--- src/rtl/floor_request_scheduler.sv ---
// floor_request_scheduler: latches floor requests and offers the next stop using a sweep (elevator) policy
// Ports: clk/rst (async, active-high); top_floor config; request_button[15:0] level requests;
//        current_floor/arrived from the car; target_valid/target_ready/target_floor offer handshake;
//        direction_up sweep direction; pending latched requests; busy = not IDLE.
module floor_request_scheduler #(
  parameter int DWELL_CYCLES = 8
) (
  input  logic        clk,
  input  logic        rst,
  input  logic [3:0]  top_floor,
  input  logic [15:0] request_button,
  input  logic [3:0]  current_floor,
  input  logic        arrived,
  output logic        target_valid,
  input  logic        target_ready,
  output logic [3:0]  target_floor,
  output logic        direction_up,
  output logic [15:0] pending,
  output logic        busy
);
  typedef enum logic [2:0] {IDLE, SELECT, OFFER, MOVING, DWELL} state_t;
  state_t      r_state;
  logic [7:0]  r_cnt;
  logic [15:0] r_pending;
  logic        r_valid;
  logic        r_dir;
  logic [3:0]  r_target;
  logic [15:0] w_mask;
  logic [15:0] w_clr;
  logic [15:0] w_pending_nxt;
  logic        w_up_found;
  logic        w_dn_found;
  logic [3:0]  w_up;
  logic [3:0]  w_dn;
  logic        w_here;
  logic        w_fwd;
  logic        w_sel_up;
  logic [3:0]  w_sel_t;
  logic        w_dir_nxt;
  // Descending scan leaves the lowest floor above; ascending scan leaves the highest floor below.
  always_comb begin
    w_mask     = '0;
    w_up_found = 1'b0;
    w_dn_found = 1'b0;
    w_up       = '0;
    w_dn       = '0;
    for (int i = 15; i >= 0; i--) begin
      w_mask[i] = i >= 1 && 4'(i) <= top_floor;
      if (r_pending[i] && 4'(i) > current_floor) begin
        w_up_found = 1'b1;
        w_up       = 4'(i);
      end
    end
    for (int i = 0; i < 16; i++)
      if (r_pending[i] && 4'(i) < current_floor) begin
        w_dn_found = 1'b1;
        w_dn       = 4'(i);
      end
  end
  // Clear is applied after set so an arrival wins over a same-cycle request.
  assign w_clr         = arrived ? 16'd1 << current_floor : '0;
  assign w_pending_nxt = (r_pending | (request_button & w_mask)) & ~w_clr & w_mask;
  // Head up when a forward candidate exists while going up, or none exists while going down.
  assign w_here    = r_pending[current_floor];
  assign w_fwd     = r_dir ? w_up_found : w_dn_found;
  assign w_sel_up  = w_here ? r_dir : ~(r_dir ^ w_fwd);
  assign w_sel_t   = w_here ? current_floor : w_sel_up ? w_up : w_dn;
  // Arrival at the end floors forces the sweep direction over any selection reversal.
  assign w_dir_nxt = (arrived && current_floor == top_floor) ? 1'b0 :
                     (arrived && current_floor == 4'd1) ? 1'b1 :
                     (r_state == SELECT && |r_pending) ? w_sel_up : r_dir;
  always_ff @(posedge clk or posedge rst) begin
    if (rst) begin
      r_state   <= IDLE;
      r_cnt     <= '0;
      r_pending <= '0;
      r_valid   <= 1'b0;
      r_dir     <= 1'b1;
      r_target  <= '0;
    end else begin
      r_pending <= w_pending_nxt;
      r_dir     <= w_dir_nxt;
      case (r_state)
        IDLE: if (|r_pending) r_state <= SELECT;
        SELECT:
          if (|r_pending) begin
            r_state  <= OFFER;
            r_target <= w_sel_t;
            r_valid  <= 1'b1;
          end else r_state <= IDLE;
        OFFER:
          if (target_ready) begin
            r_state <= MOVING;
            r_valid <= 1'b0;
          end
        MOVING:
          if (arrived && current_floor == r_target) begin
            r_state <= DWELL;
            r_cnt   <= 8'(DWELL_CYCLES - 1);
          end
        DWELL:
          if (r_cnt == 8'd0) begin
            if (|r_pending) r_state <= SELECT;
            else r_state <= IDLE;
          end else r_cnt <= r_cnt - 8'd1;
        default: r_state <= IDLE;
      endcase
    end
  end
  assign target_valid = r_valid;
  assign target_floor = r_target;
  assign direction_up = r_dir;
  assign pending      = r_pending;
  assign busy         = r_state != IDLE;
endmodule

--- config.mk ---
export PLATFORM = asap7
export DESIGN_NAME = floor_request_scheduler
export DESIGN_NICKNAME = d
export VERILOG_FILES = /design/src/rtl/floor_request_scheduler.sv
export SDC_FILE = /design/constraint.sdc
export NUM_CORES = 1
export LEC_CHECK = 0
export ABC_CLOCK_PERIOD_IN_PS = 430
export BUFFER_PORTS_ARGS = -buffer_cell BUFx2_ASAP7_75t_R
export CELL_PAD_IN_SITES_DETAIL_PLACEMENT = 1
export CELL_PAD_IN_SITES_GLOBAL_PLACEMENT = 1
export CORE_ASPECT_RATIO = 2
export CORE_MARGIN = 1
export CORE_UTILIZATION = 45
export CORNER = TC
export DETAILED_ROUTE_END_ITERATION = 12
export PLACE_DENSITY = 0.85
export REMOVE_ABC_BUFFERS = 1
export SLEW_MARGIN = 15
export SYNTH_ARGS = -nofsm -noshare
export SYNTH_HDL_FRONTEND = slang
export SYNTH_SLANG_ARGS = --single-unit
--- constraint.sdc ---
# times in ps, capacitances in fF
create_clock -name clk -period 430 [get_ports clk]
set_input_delay 43 -clock clk [delete_from_list [all_inputs] [get_ports clk]]
set_output_delay 43 -clock clk [all_outputs]
set_load 1 [all_outputs]
--- asap7_excerpts/config.mk ---
# Excerpt of asap7/config.mk
# The design's config.mk overrides what is set with ?=.
export DONT_USE_CELLS          = *x1p*_ASAP7* *xp*_ASAP7*
export DONT_USE_CELLS          += SDF* ICG*
export IO_PLACER_H             ?= M4
export IO_PLACER_V             ?= M5
export MIN_ROUTING_LAYER       ?= M2
export MIN_CLK_ROUTING_LAYER   ?= M4
export MAX_ROUTING_LAYER       ?= M7
--- asap7_excerpts/tech.lef ---
# Excerpt of asap7/lef/asap7_tech_1x_201209.lef
LAYER M2
  TYPE ROUTING ;
  DIRECTION HORIZONTAL ;
  WIDTH 0.018 ;
  PITCH 0.045 0.036 ;
END M2
LAYER M3
  TYPE ROUTING ;
  DIRECTION VERTICAL ;
  PITCH 0.036 ;
  WIDTH 0.018 ;
END M3
LAYER M4
  TYPE ROUTING ;
  DIRECTION HORIZONTAL ;
  PITCH 0.048 ;
  WIDTH 0.024 ;
END M4
LAYER M5
  TYPE ROUTING ;
  DIRECTION VERTICAL ;
  PITCH 0.048 ;
  WIDTH 0.024 ;
END M5
LAYER M6
  TYPE ROUTING ;
  DIRECTION HORIZONTAL ;
  PITCH 0.064 ;
  WIDTH 0.032 ;
END M6
LAYER M7
  TYPE ROUTING ;
  DIRECTION VERTICAL ;
  PITCH 0.064 ;
  WIDTH 0.032 ;
  TYPE ROUTING ;
  DIRECTION VERTICAL ;
END M7
# Excerpt of asap7/lef/asap7sc7p5t_28_R_1x_220121a.lef
SITE asap7sc7p5t
  CLASS CORE ;
  SIZE 0.054 BY 0.270 ;
END asap7sc7p5t
--- asap7_excerpts/setRC.tcl ---
# Excerpt of asap7/setRC.tcl
# Resistance in kohm and capacitance in fF, per um of wire. Final timing uses extracted values instead.
set_layer_rc -layer M2 -resistance 4.62311E-02 -capacitance 1.84542E-01
set_layer_rc -layer M3 -resistance 3.63251E-02 -capacitance 1.53955E-01
set_layer_rc -layer M4 -resistance 2.03083E-02 -capacitance 1.89434E-01
set_layer_rc -layer M5 -resistance 1.93005E-02 -capacitance 1.71593E-01
set_layer_rc -layer M6 -resistance 1.18619E-02 -capacitance 1.76146E-01
set_layer_rc -layer M7 -resistance 1.25311E-02 -capacitance 1.47030E-01
set_wire_rc -signal -resistance 3.23151E-02 -capacitance 1.73323E-01
set_wire_rc -clock -resistance 5.13971E-02 -capacitance 1.44549E-01
--- asap7_excerpts/cells.lib ---
/* Parts of the Liberty data used for synthesis and timing (excerpt, values as in the source).
   Cells: for some kinds of gate, the type with the most total area after synthesis. Some cells of
   the worst setup path after layout are included. Delay tables are given for some arcs of that
   path. Of an arc's conditions, only those that set its delay on the path are kept. All files have
   the units and conditions of the first. Everything else is left out. */
/* asap7/lib/NLDM/asap7sc7p5t_AO_RVT_TT_nldm_211120.lib.gz */
library (asap7sc7p5t_AO_RVT_TT_nldm_211120) {
  delay_model : table_lookup;
  capacitive_load_unit (1,ff);
  leakage_power_unit : "1pW";
  time_unit : "1ps";
  voltage_unit : "1V";
  nom_temperature : 25;
  nom_voltage : 0.7;
  operating_conditions (PVT_0P7V_25C) {
    process : 1;
    temperature : 25;
    voltage : 0.7;
  }
  lu_table_template (delay_template_7x7_x1) {
    variable_1 : input_net_transition;
    variable_2 : total_output_net_capacitance;
  }
  cell (AO21x1_ASAP7_75t_R) {
    area : 0.08748;
    leakage_power () {
      value : 121.333;
    }
    pin (Y) {
      direction : output;
      function : "(A1 * A2) + (B)";
    }
    pin (A1) {
      direction : input;
      capacitance : 0.556025;
    }
    pin (A2) {
      direction : input;
      capacitance : 0.57002;
    }
    pin (B) {
      direction : input;
      capacitance : 0.570737;
    }
  }
  cell (AO221x1_ASAP7_75t_R) {
    area : 0.1458;
    pin (Y) {
      direction : output;
      function : "(A1 * A2) + (B1 * B2) + (C)";
      timing () {
        related_pin : "A2";
        timing_sense : positive_unate;
        timing_type : combinational;
        when : "(A1 * B1 * !B2 * !C)";
        cell_rise (delay_template_7x7_x1) {
          index_1 ("5, 10, 20, 40, 80, 160, 320");
          index_2 ("0.72, 1.44, 2.88, 5.76, 11.52, 23.04, 46.08");
          values ( \
            "25.7179, 29.5539, 36.1311, 48.0701, 71.0406, 116.589, 207.429", \
            "26.8855, 30.7194, 37.295, 49.2247, 72.206, 117.758, 208.592", \
            "29.1668, 33.0043, 39.5672, 51.4997, 74.4856, 120.037, 210.884", \
            "33.6756, 37.4672, 44.1348, 56.1199, 79.1293, 124.623, 215.469", \
            "40.7672, 44.7257, 51.4378, 63.4792, 86.5644, 132.143, 222.96", \
            "51.2066, 55.342, 62.2521, 74.4159, 97.4998, 143.193, 234.163", \
            "65.6754, 70.1886, 77.4825, 89.8909, 113.072, 158.745, 249.717" \
          );
        }
      }
    }
    pin (A1) {
      direction : input;
      capacitance : 0.47191;
    }
    pin (A2) {
      direction : input;
      capacitance : 0.437606;
    }
    pin (B1) {
      direction : input;
      capacitance : 0.517836;
    }
    pin (B2) {
      direction : input;
      capacitance : 0.484954;
    }
    pin (C) {
      direction : input;
      capacitance : 0.481658;
    }
  }
}
/* asap7/lib/NLDM/asap7sc7p5t_OA_RVT_TT_nldm_211120.lib.gz */
library (asap7sc7p5t_OA_RVT_TT_nldm_211120) {
  lu_table_template (delay_template_7x7_x1) {
    variable_1 : input_net_transition;
    variable_2 : total_output_net_capacitance;
  }
  cell (OA21x2_ASAP7_75t_R) {
    area : 0.10206;
    leakage_power () {
      value : 177.822;
    }
    pin (Y) {
      direction : output;
      function : "(A1 * B) + (A2 * B)";
      timing () {
        related_pin : "A1";
        timing_sense : positive_unate;
        timing_type : combinational;
        cell_rise (delay_template_7x7_x1) {
          index_1 ("5, 10, 20, 40, 80, 160, 320");
          index_2 ("1.44, 2.88, 5.76, 11.52, 23.04, 46.08, 92.16");
          values ( \
            "21.0349, 24.7127, 31.0961, 42.888, 65.8592, 111.526, 202.702", \
            "22.5516, 26.2269, 32.6024, 44.4034, 67.3865, 113.053, 204.213", \
            "25.8528, 29.4723, 35.859, 47.6353, 70.6087, 116.278, 207.46", \
            "31.4207, 35.1185, 41.488, 53.3278, 76.3307, 122.024, 213.208", \
            "39.0918, 42.889, 49.3248, 61.2205, 84.3366, 130.022, 221.215", \
            "49.5126, 53.5061, 60.0619, 71.9549, 95.0135, 140.977, 232.102", \
            "62.9081, 67.4055, 74.4146, 86.3333, 109.276, 155.125, 246.276" \
          );
        }
      }
    }
    pin (A1) {
      direction : input;
      capacitance : 0.554684;
    }
    pin (A2) {
      direction : input;
      capacitance : 0.584891;
    }
    pin (B) {
      direction : input;
      capacitance : 0.572654;
    }
  }
}
/* asap7/lib/NLDM/asap7sc7p5t_SEQ_RVT_TT_nldm_220123.lib */
library (asap7sc7p5t_SEQ_RVT_TT_nldm_220123) {
  cell (DFFASRHQNx1_ASAP7_75t_R) {
    area : 0.37908;
    leakage_power () {
      value : 288.555;
    }
    pin (QN) {
      direction : output;
      function : "IQN";
    }
    pin (CLK) {
      direction : input;
      capacitance : 0.462899;
    }
    pin (D) {
      direction : input;
      capacitance : 0.561679;
    }
    pin (RESETN) {
      direction : input;
      capacitance : 0.73979;
    }
    pin (SETN) {
      direction : input;
      capacitance : 1.07945;
    }
    ff (IQN,IQNN) {
      clear : "!SETN";
      clocked_on : "CLK";
      next_state : "!D";
      preset : "!RESETN";
    }
  }
}
---- Use of the excerpt's cells after synthesis ----
cells by type
  cell                           number  area of all instances (um^2)
  DFFASRHQNx1                    32      12.131
  AO21x1                         34      2.974
  OA21x2                         29      2.960
  AO221x1                        3       0.437
  types not in the excerpt (31)  253     24.261
  all cells                      351     42.763

---- Cell delays on the worst setup path of the routed design ----
With extracted wires. A load is pins plus wire; the timer also models wire resistance, so a delay can differ from the table's value at that load.
launch
  path kind ............................... reg2reg
  launch clock arrival .................... 56.0 ps
arcs
  cell         pins       edge in and out  input wire delay (ps)  slew at the input (ps)  load (fF)  arc delay (ps)  output arrival (ps)
  DFFASRHQNx1  CLK -> QN  rise -> fall     0.0                    21.8                    3.25       74.3            130.3
  INVx1        A -> Y     fall -> rise     0.2                    41.4                    4.24       34.1            164.6
  OA211x2      A1 -> Y    rise -> rise     0.2                    45.9                    1.05       36.3            201.2
  OA31x2       A2 -> Y    rise -> rise     0.1                    13.0                    2.69       31.5            232.8
  AO221x1      A2 -> Y    rise -> rise     0.6                    19.6                    10.71      70.3            303.6
  OA21x2       A1 -> Y    rise -> rise     1.6                    103.6                   4.37       49.2            354.5
  OA211x2      A1 -> Y    rise -> rise     0.1                    27.0                    0.97       31.1            385.8
  OA31x2       A1 -> Y    rise -> rise     0.1                    12.4                    0.77       28.0            413.8
end of the path
  arrival ................................. 413.9 ps
  data required time ...................... 468.4 ps
  setup slack ............................. 54.5 ps

==> summary.txt <==
Outcome
  • Status: finished clean

Layout
  • Ant diodes: 0
  • Final instance area: just over 50 um2
  • Area grow syn2layout: 17.9%
  • Most frequent cells in the layout: BUFx2 (49), INVx1 (46), AO21x1 (34)
  • Fraction of layout cells with a size suffix above 1: 39.2%
  • Fin nets: 451
  • Commonest non-fill, non-tap cell in the layout: BUFx2

Timing
  • Final slew viol count: 0
  • Fmax: 2.66 GHz
  • Endpoints failing setup: 0
  • Clock Skews: 3.52 ps
  • Crit path time final: 376 ps
  • Final Hold Viols: 0
  • Tcrit/Tclk final: 87.3%
  • RSZ-0062 raised after global routing: false
  • Slew Limit Headroom: 52.9%
  • Setup TNS: 0 ps
  • Worst Max-Slew Pin Slew: 151 ps

Worst setup path
  • CP Buf/Inv Count: 1
  • CP Data Arrival Time: approximately 410 ps
  • R2R Path Start: pending[1]
  • Crit. Startpoint: pending[1]
  • Worst R2R Setup Slack: 54 ps
  • Worst R2R Path Depth: 7
  • Max incr delay on CP: 74 ps
  • Critical path's top delay family: compound AO/OA/AOI/OAI gates
  • R2r endpoint: target_floor[2]
  • CP Max Fanout: 10
  • Critical Path Source Type: register
  • Critical path class: register to register
  • Crit end category: register
  • CP max stage cell: DFFASRHQNx1
  • Crit path required time: 468 ps
  • Crit-path cells: INVx1 > OA211x2 > OA31x2 > AO221x1 > OA21x2 > OA211x2 > OA31x2

Die
  • Top Ports: 51
  • Die H: 15.8 um
  • Row count: 50
  • DIE AREA: 140 um2
  • Total core area: approximately 90 um2
  • Die width: slightly below 9 um
  • Initial Util: 46.2%

Synthesis
  • Mapped cell area: 42.8 um2
  • FF+latch count, synth: 32
  • Post-Syn Instances: 351
  • Post-synth ARST share: 100%
  • Synthesis Warnings: 1
  • Post-synth cell types: 35
  • Average size of a mapped cell: between 0.1 and 0.15 um2
  • Main synth FF type: DFFASRHQNx1
  • Seq/Total Area, Yosys: 28.4%

GRT
  • Gr usage total: 10.5%
  • Grt M3 use: 28.9%
  • Remaining Overflow, GRT: 0
  • Most Used Layer, Global Route: M3
  • First-pass GRT wire length: around 1800 um
  • Number of global-route vias before repair: 3,643
  • M2 Usage GRT: roughly 15%
  • Grt M4 use: roughly 2.5%
  • Pin count of the biggest net entering global routing: 25

Power
  • PwrDens: 7820 nW/um2
  • Combinational fraction of design power: 49.5%
  • Reg power frac: 33.8%
  • VDD IR max: ~1800 uV
  • Int Power: 0.244 mW
  • Pleak: 34.9 nW
  • Switching share of power: a little under two fifths
  • Clk pwr share: between 10% and 20%
  • Sw power: 0.150 mW

Drt
  • ANT nets after route: 0
  • Avg WL per Cell: 2.24 um
  • DRT Pass-1 Iters: 4
  • WL M2: 305 um
  • DRC Markers: 0
  • Via/cell ratio: roughly 7.0
  • Via count: 3,678
  • Number of DRC markers in iteration 0: 139
  • M4 wire length: 80 um
  • Total wire length: 1180 um
  • Total length of routed M3 wires: 754 um

Clock tree
  • Clk sink count: 32
  • CTS Buffer Depth: 2
  • Clock transition at path regs: 22 ps
  • Htree depth: 2
  • Resize count post-CTS: 0
  • Postcts setup bufs: 0
  • TritonCTS clock tree: built
  • Hold-fix buffers, CTS: 0
  • CTS root buf: BUFx4
  • Clock Latency Late Sink: ~56 ps
  • TritonCTS Buffers: 5

Worst hold path
  • Worst min path class: primary input to register
  • Min-delay src: request_button[1]
  • Worst Hold End: pending[1]
  • Hold depth: 2

Place
  • Port bufs: 48
  • Final RePlAce weighted congestion: between 0.5 and 0.6
  • HPWL Detailed: 961 um
  • Post-DP Area: 49.5 um2

Run
  • Max cap viols: 0
==> cell families after synthesis <==
kind of cell | synth area share, %
buffers and inverters | 9.07
xor gates and xnor gates | 3.00
DFF | 28.4
and+or+nand+nor | 23.5
other | 0.205
AOI/OAI and AO/OA | 35.9
==> layout make-up <==
type	instances	area [um2]
multi-input combinational	249	26.7
clock inverter	1	0.0729
tie	33	1.44
clock buffer	7	0.787
tap	100	2.92
timing repair buffer	56	4.37
fill	721	42.2
inverter	46	2.01
sequential	32	12.1
==> routing by layer <==
layer / vias to the layer above / part of all wire, %
M7: - / 0
M6: 0 / 0
M5: 0 / 3.0
M4: 34 / 6.8
M3: 214 / 64
M2: 2060 / 26
M1: 1370 / -
==> cells in the mapped netlist (all sizes together) (5+ instances only) <==
cell,count,share of area [%]
OA211,22,6.0
AND3,14,2.9
AO21,34,7.0
OAI21,9,2.5
NOR2,13,2.8
AND4,8,1.9
OA21,29,6.9
BUF,22,4.4
OR3,11,2.3
NAND2,24,4.9
AND2,15,3.1
OA222,5,2.0
AOI21,5,1.4
OA31,6,3.1
DFFASRHQN,32,28
OR4,5,1.2
OR2,12,2.5
INV,46,4.7
AO32,7,1.9
==> worst max path at each step <==
| stage | end | slack (ps) | depth (start not counted) |
|---|---|---|---|
| 6_report | target_floor[2] | 54 | 7 |
| 5_1_grt | target_floor[2] | 49 | 7 |
| 4_1_cts | target_floor[2] | 58 | 7 |
| 3_5_place_dp | target_floor[2] | 37 | 9 |
| 3_3_place_gp | target_floor[2] | 42 | 8 |
| 2_1_floorplan | target_floor[1] | 89 | 7 |
==> state kept, by name, indices dropped and copies added, names as in the netlist <==
register	count
target_floor	4
r_cnt	8
r_state	3
pending	15
direction_up	1
target_valid	1
==> stage by stage <==
step | std cells | setup slack (ps) | hold WS [ps] | power, mW | util [%]
2_1_floorplan | 360 | 89.0 | 54.9 | 0.282 | -
3_3_place_gp | 516 | 41.6 | 56.8 | 0.326 | 53.5
3_5_place_dp | 516 | 36.8 | 56.5 | 0.330 | 53.5
4_1_cts | 524 | 57.8 | 10.2 | 0.395 | 54.4
5_1_grt | 524 | 49.1 | 8.93 | 0.408 | 54.4
6_report | 524 | 54.5 | 10.5 | 0.394 | 54.4
==> power groups by stage <==
stage          clock network, mW  logic [mW]  registers [mW]
2_1_floorplan                  0       0.151           0.131
3_3_place_gp                   0       0.191           0.135
3_5_place_dp                   0       0.194           0.135
4_1_cts                   0.0664       0.195           0.133
5_1_grt                   0.0691       0.204           0.135
6_report                  0.0659       0.195           0.133
Note: power is estimated with default switching activity, not from simulation.
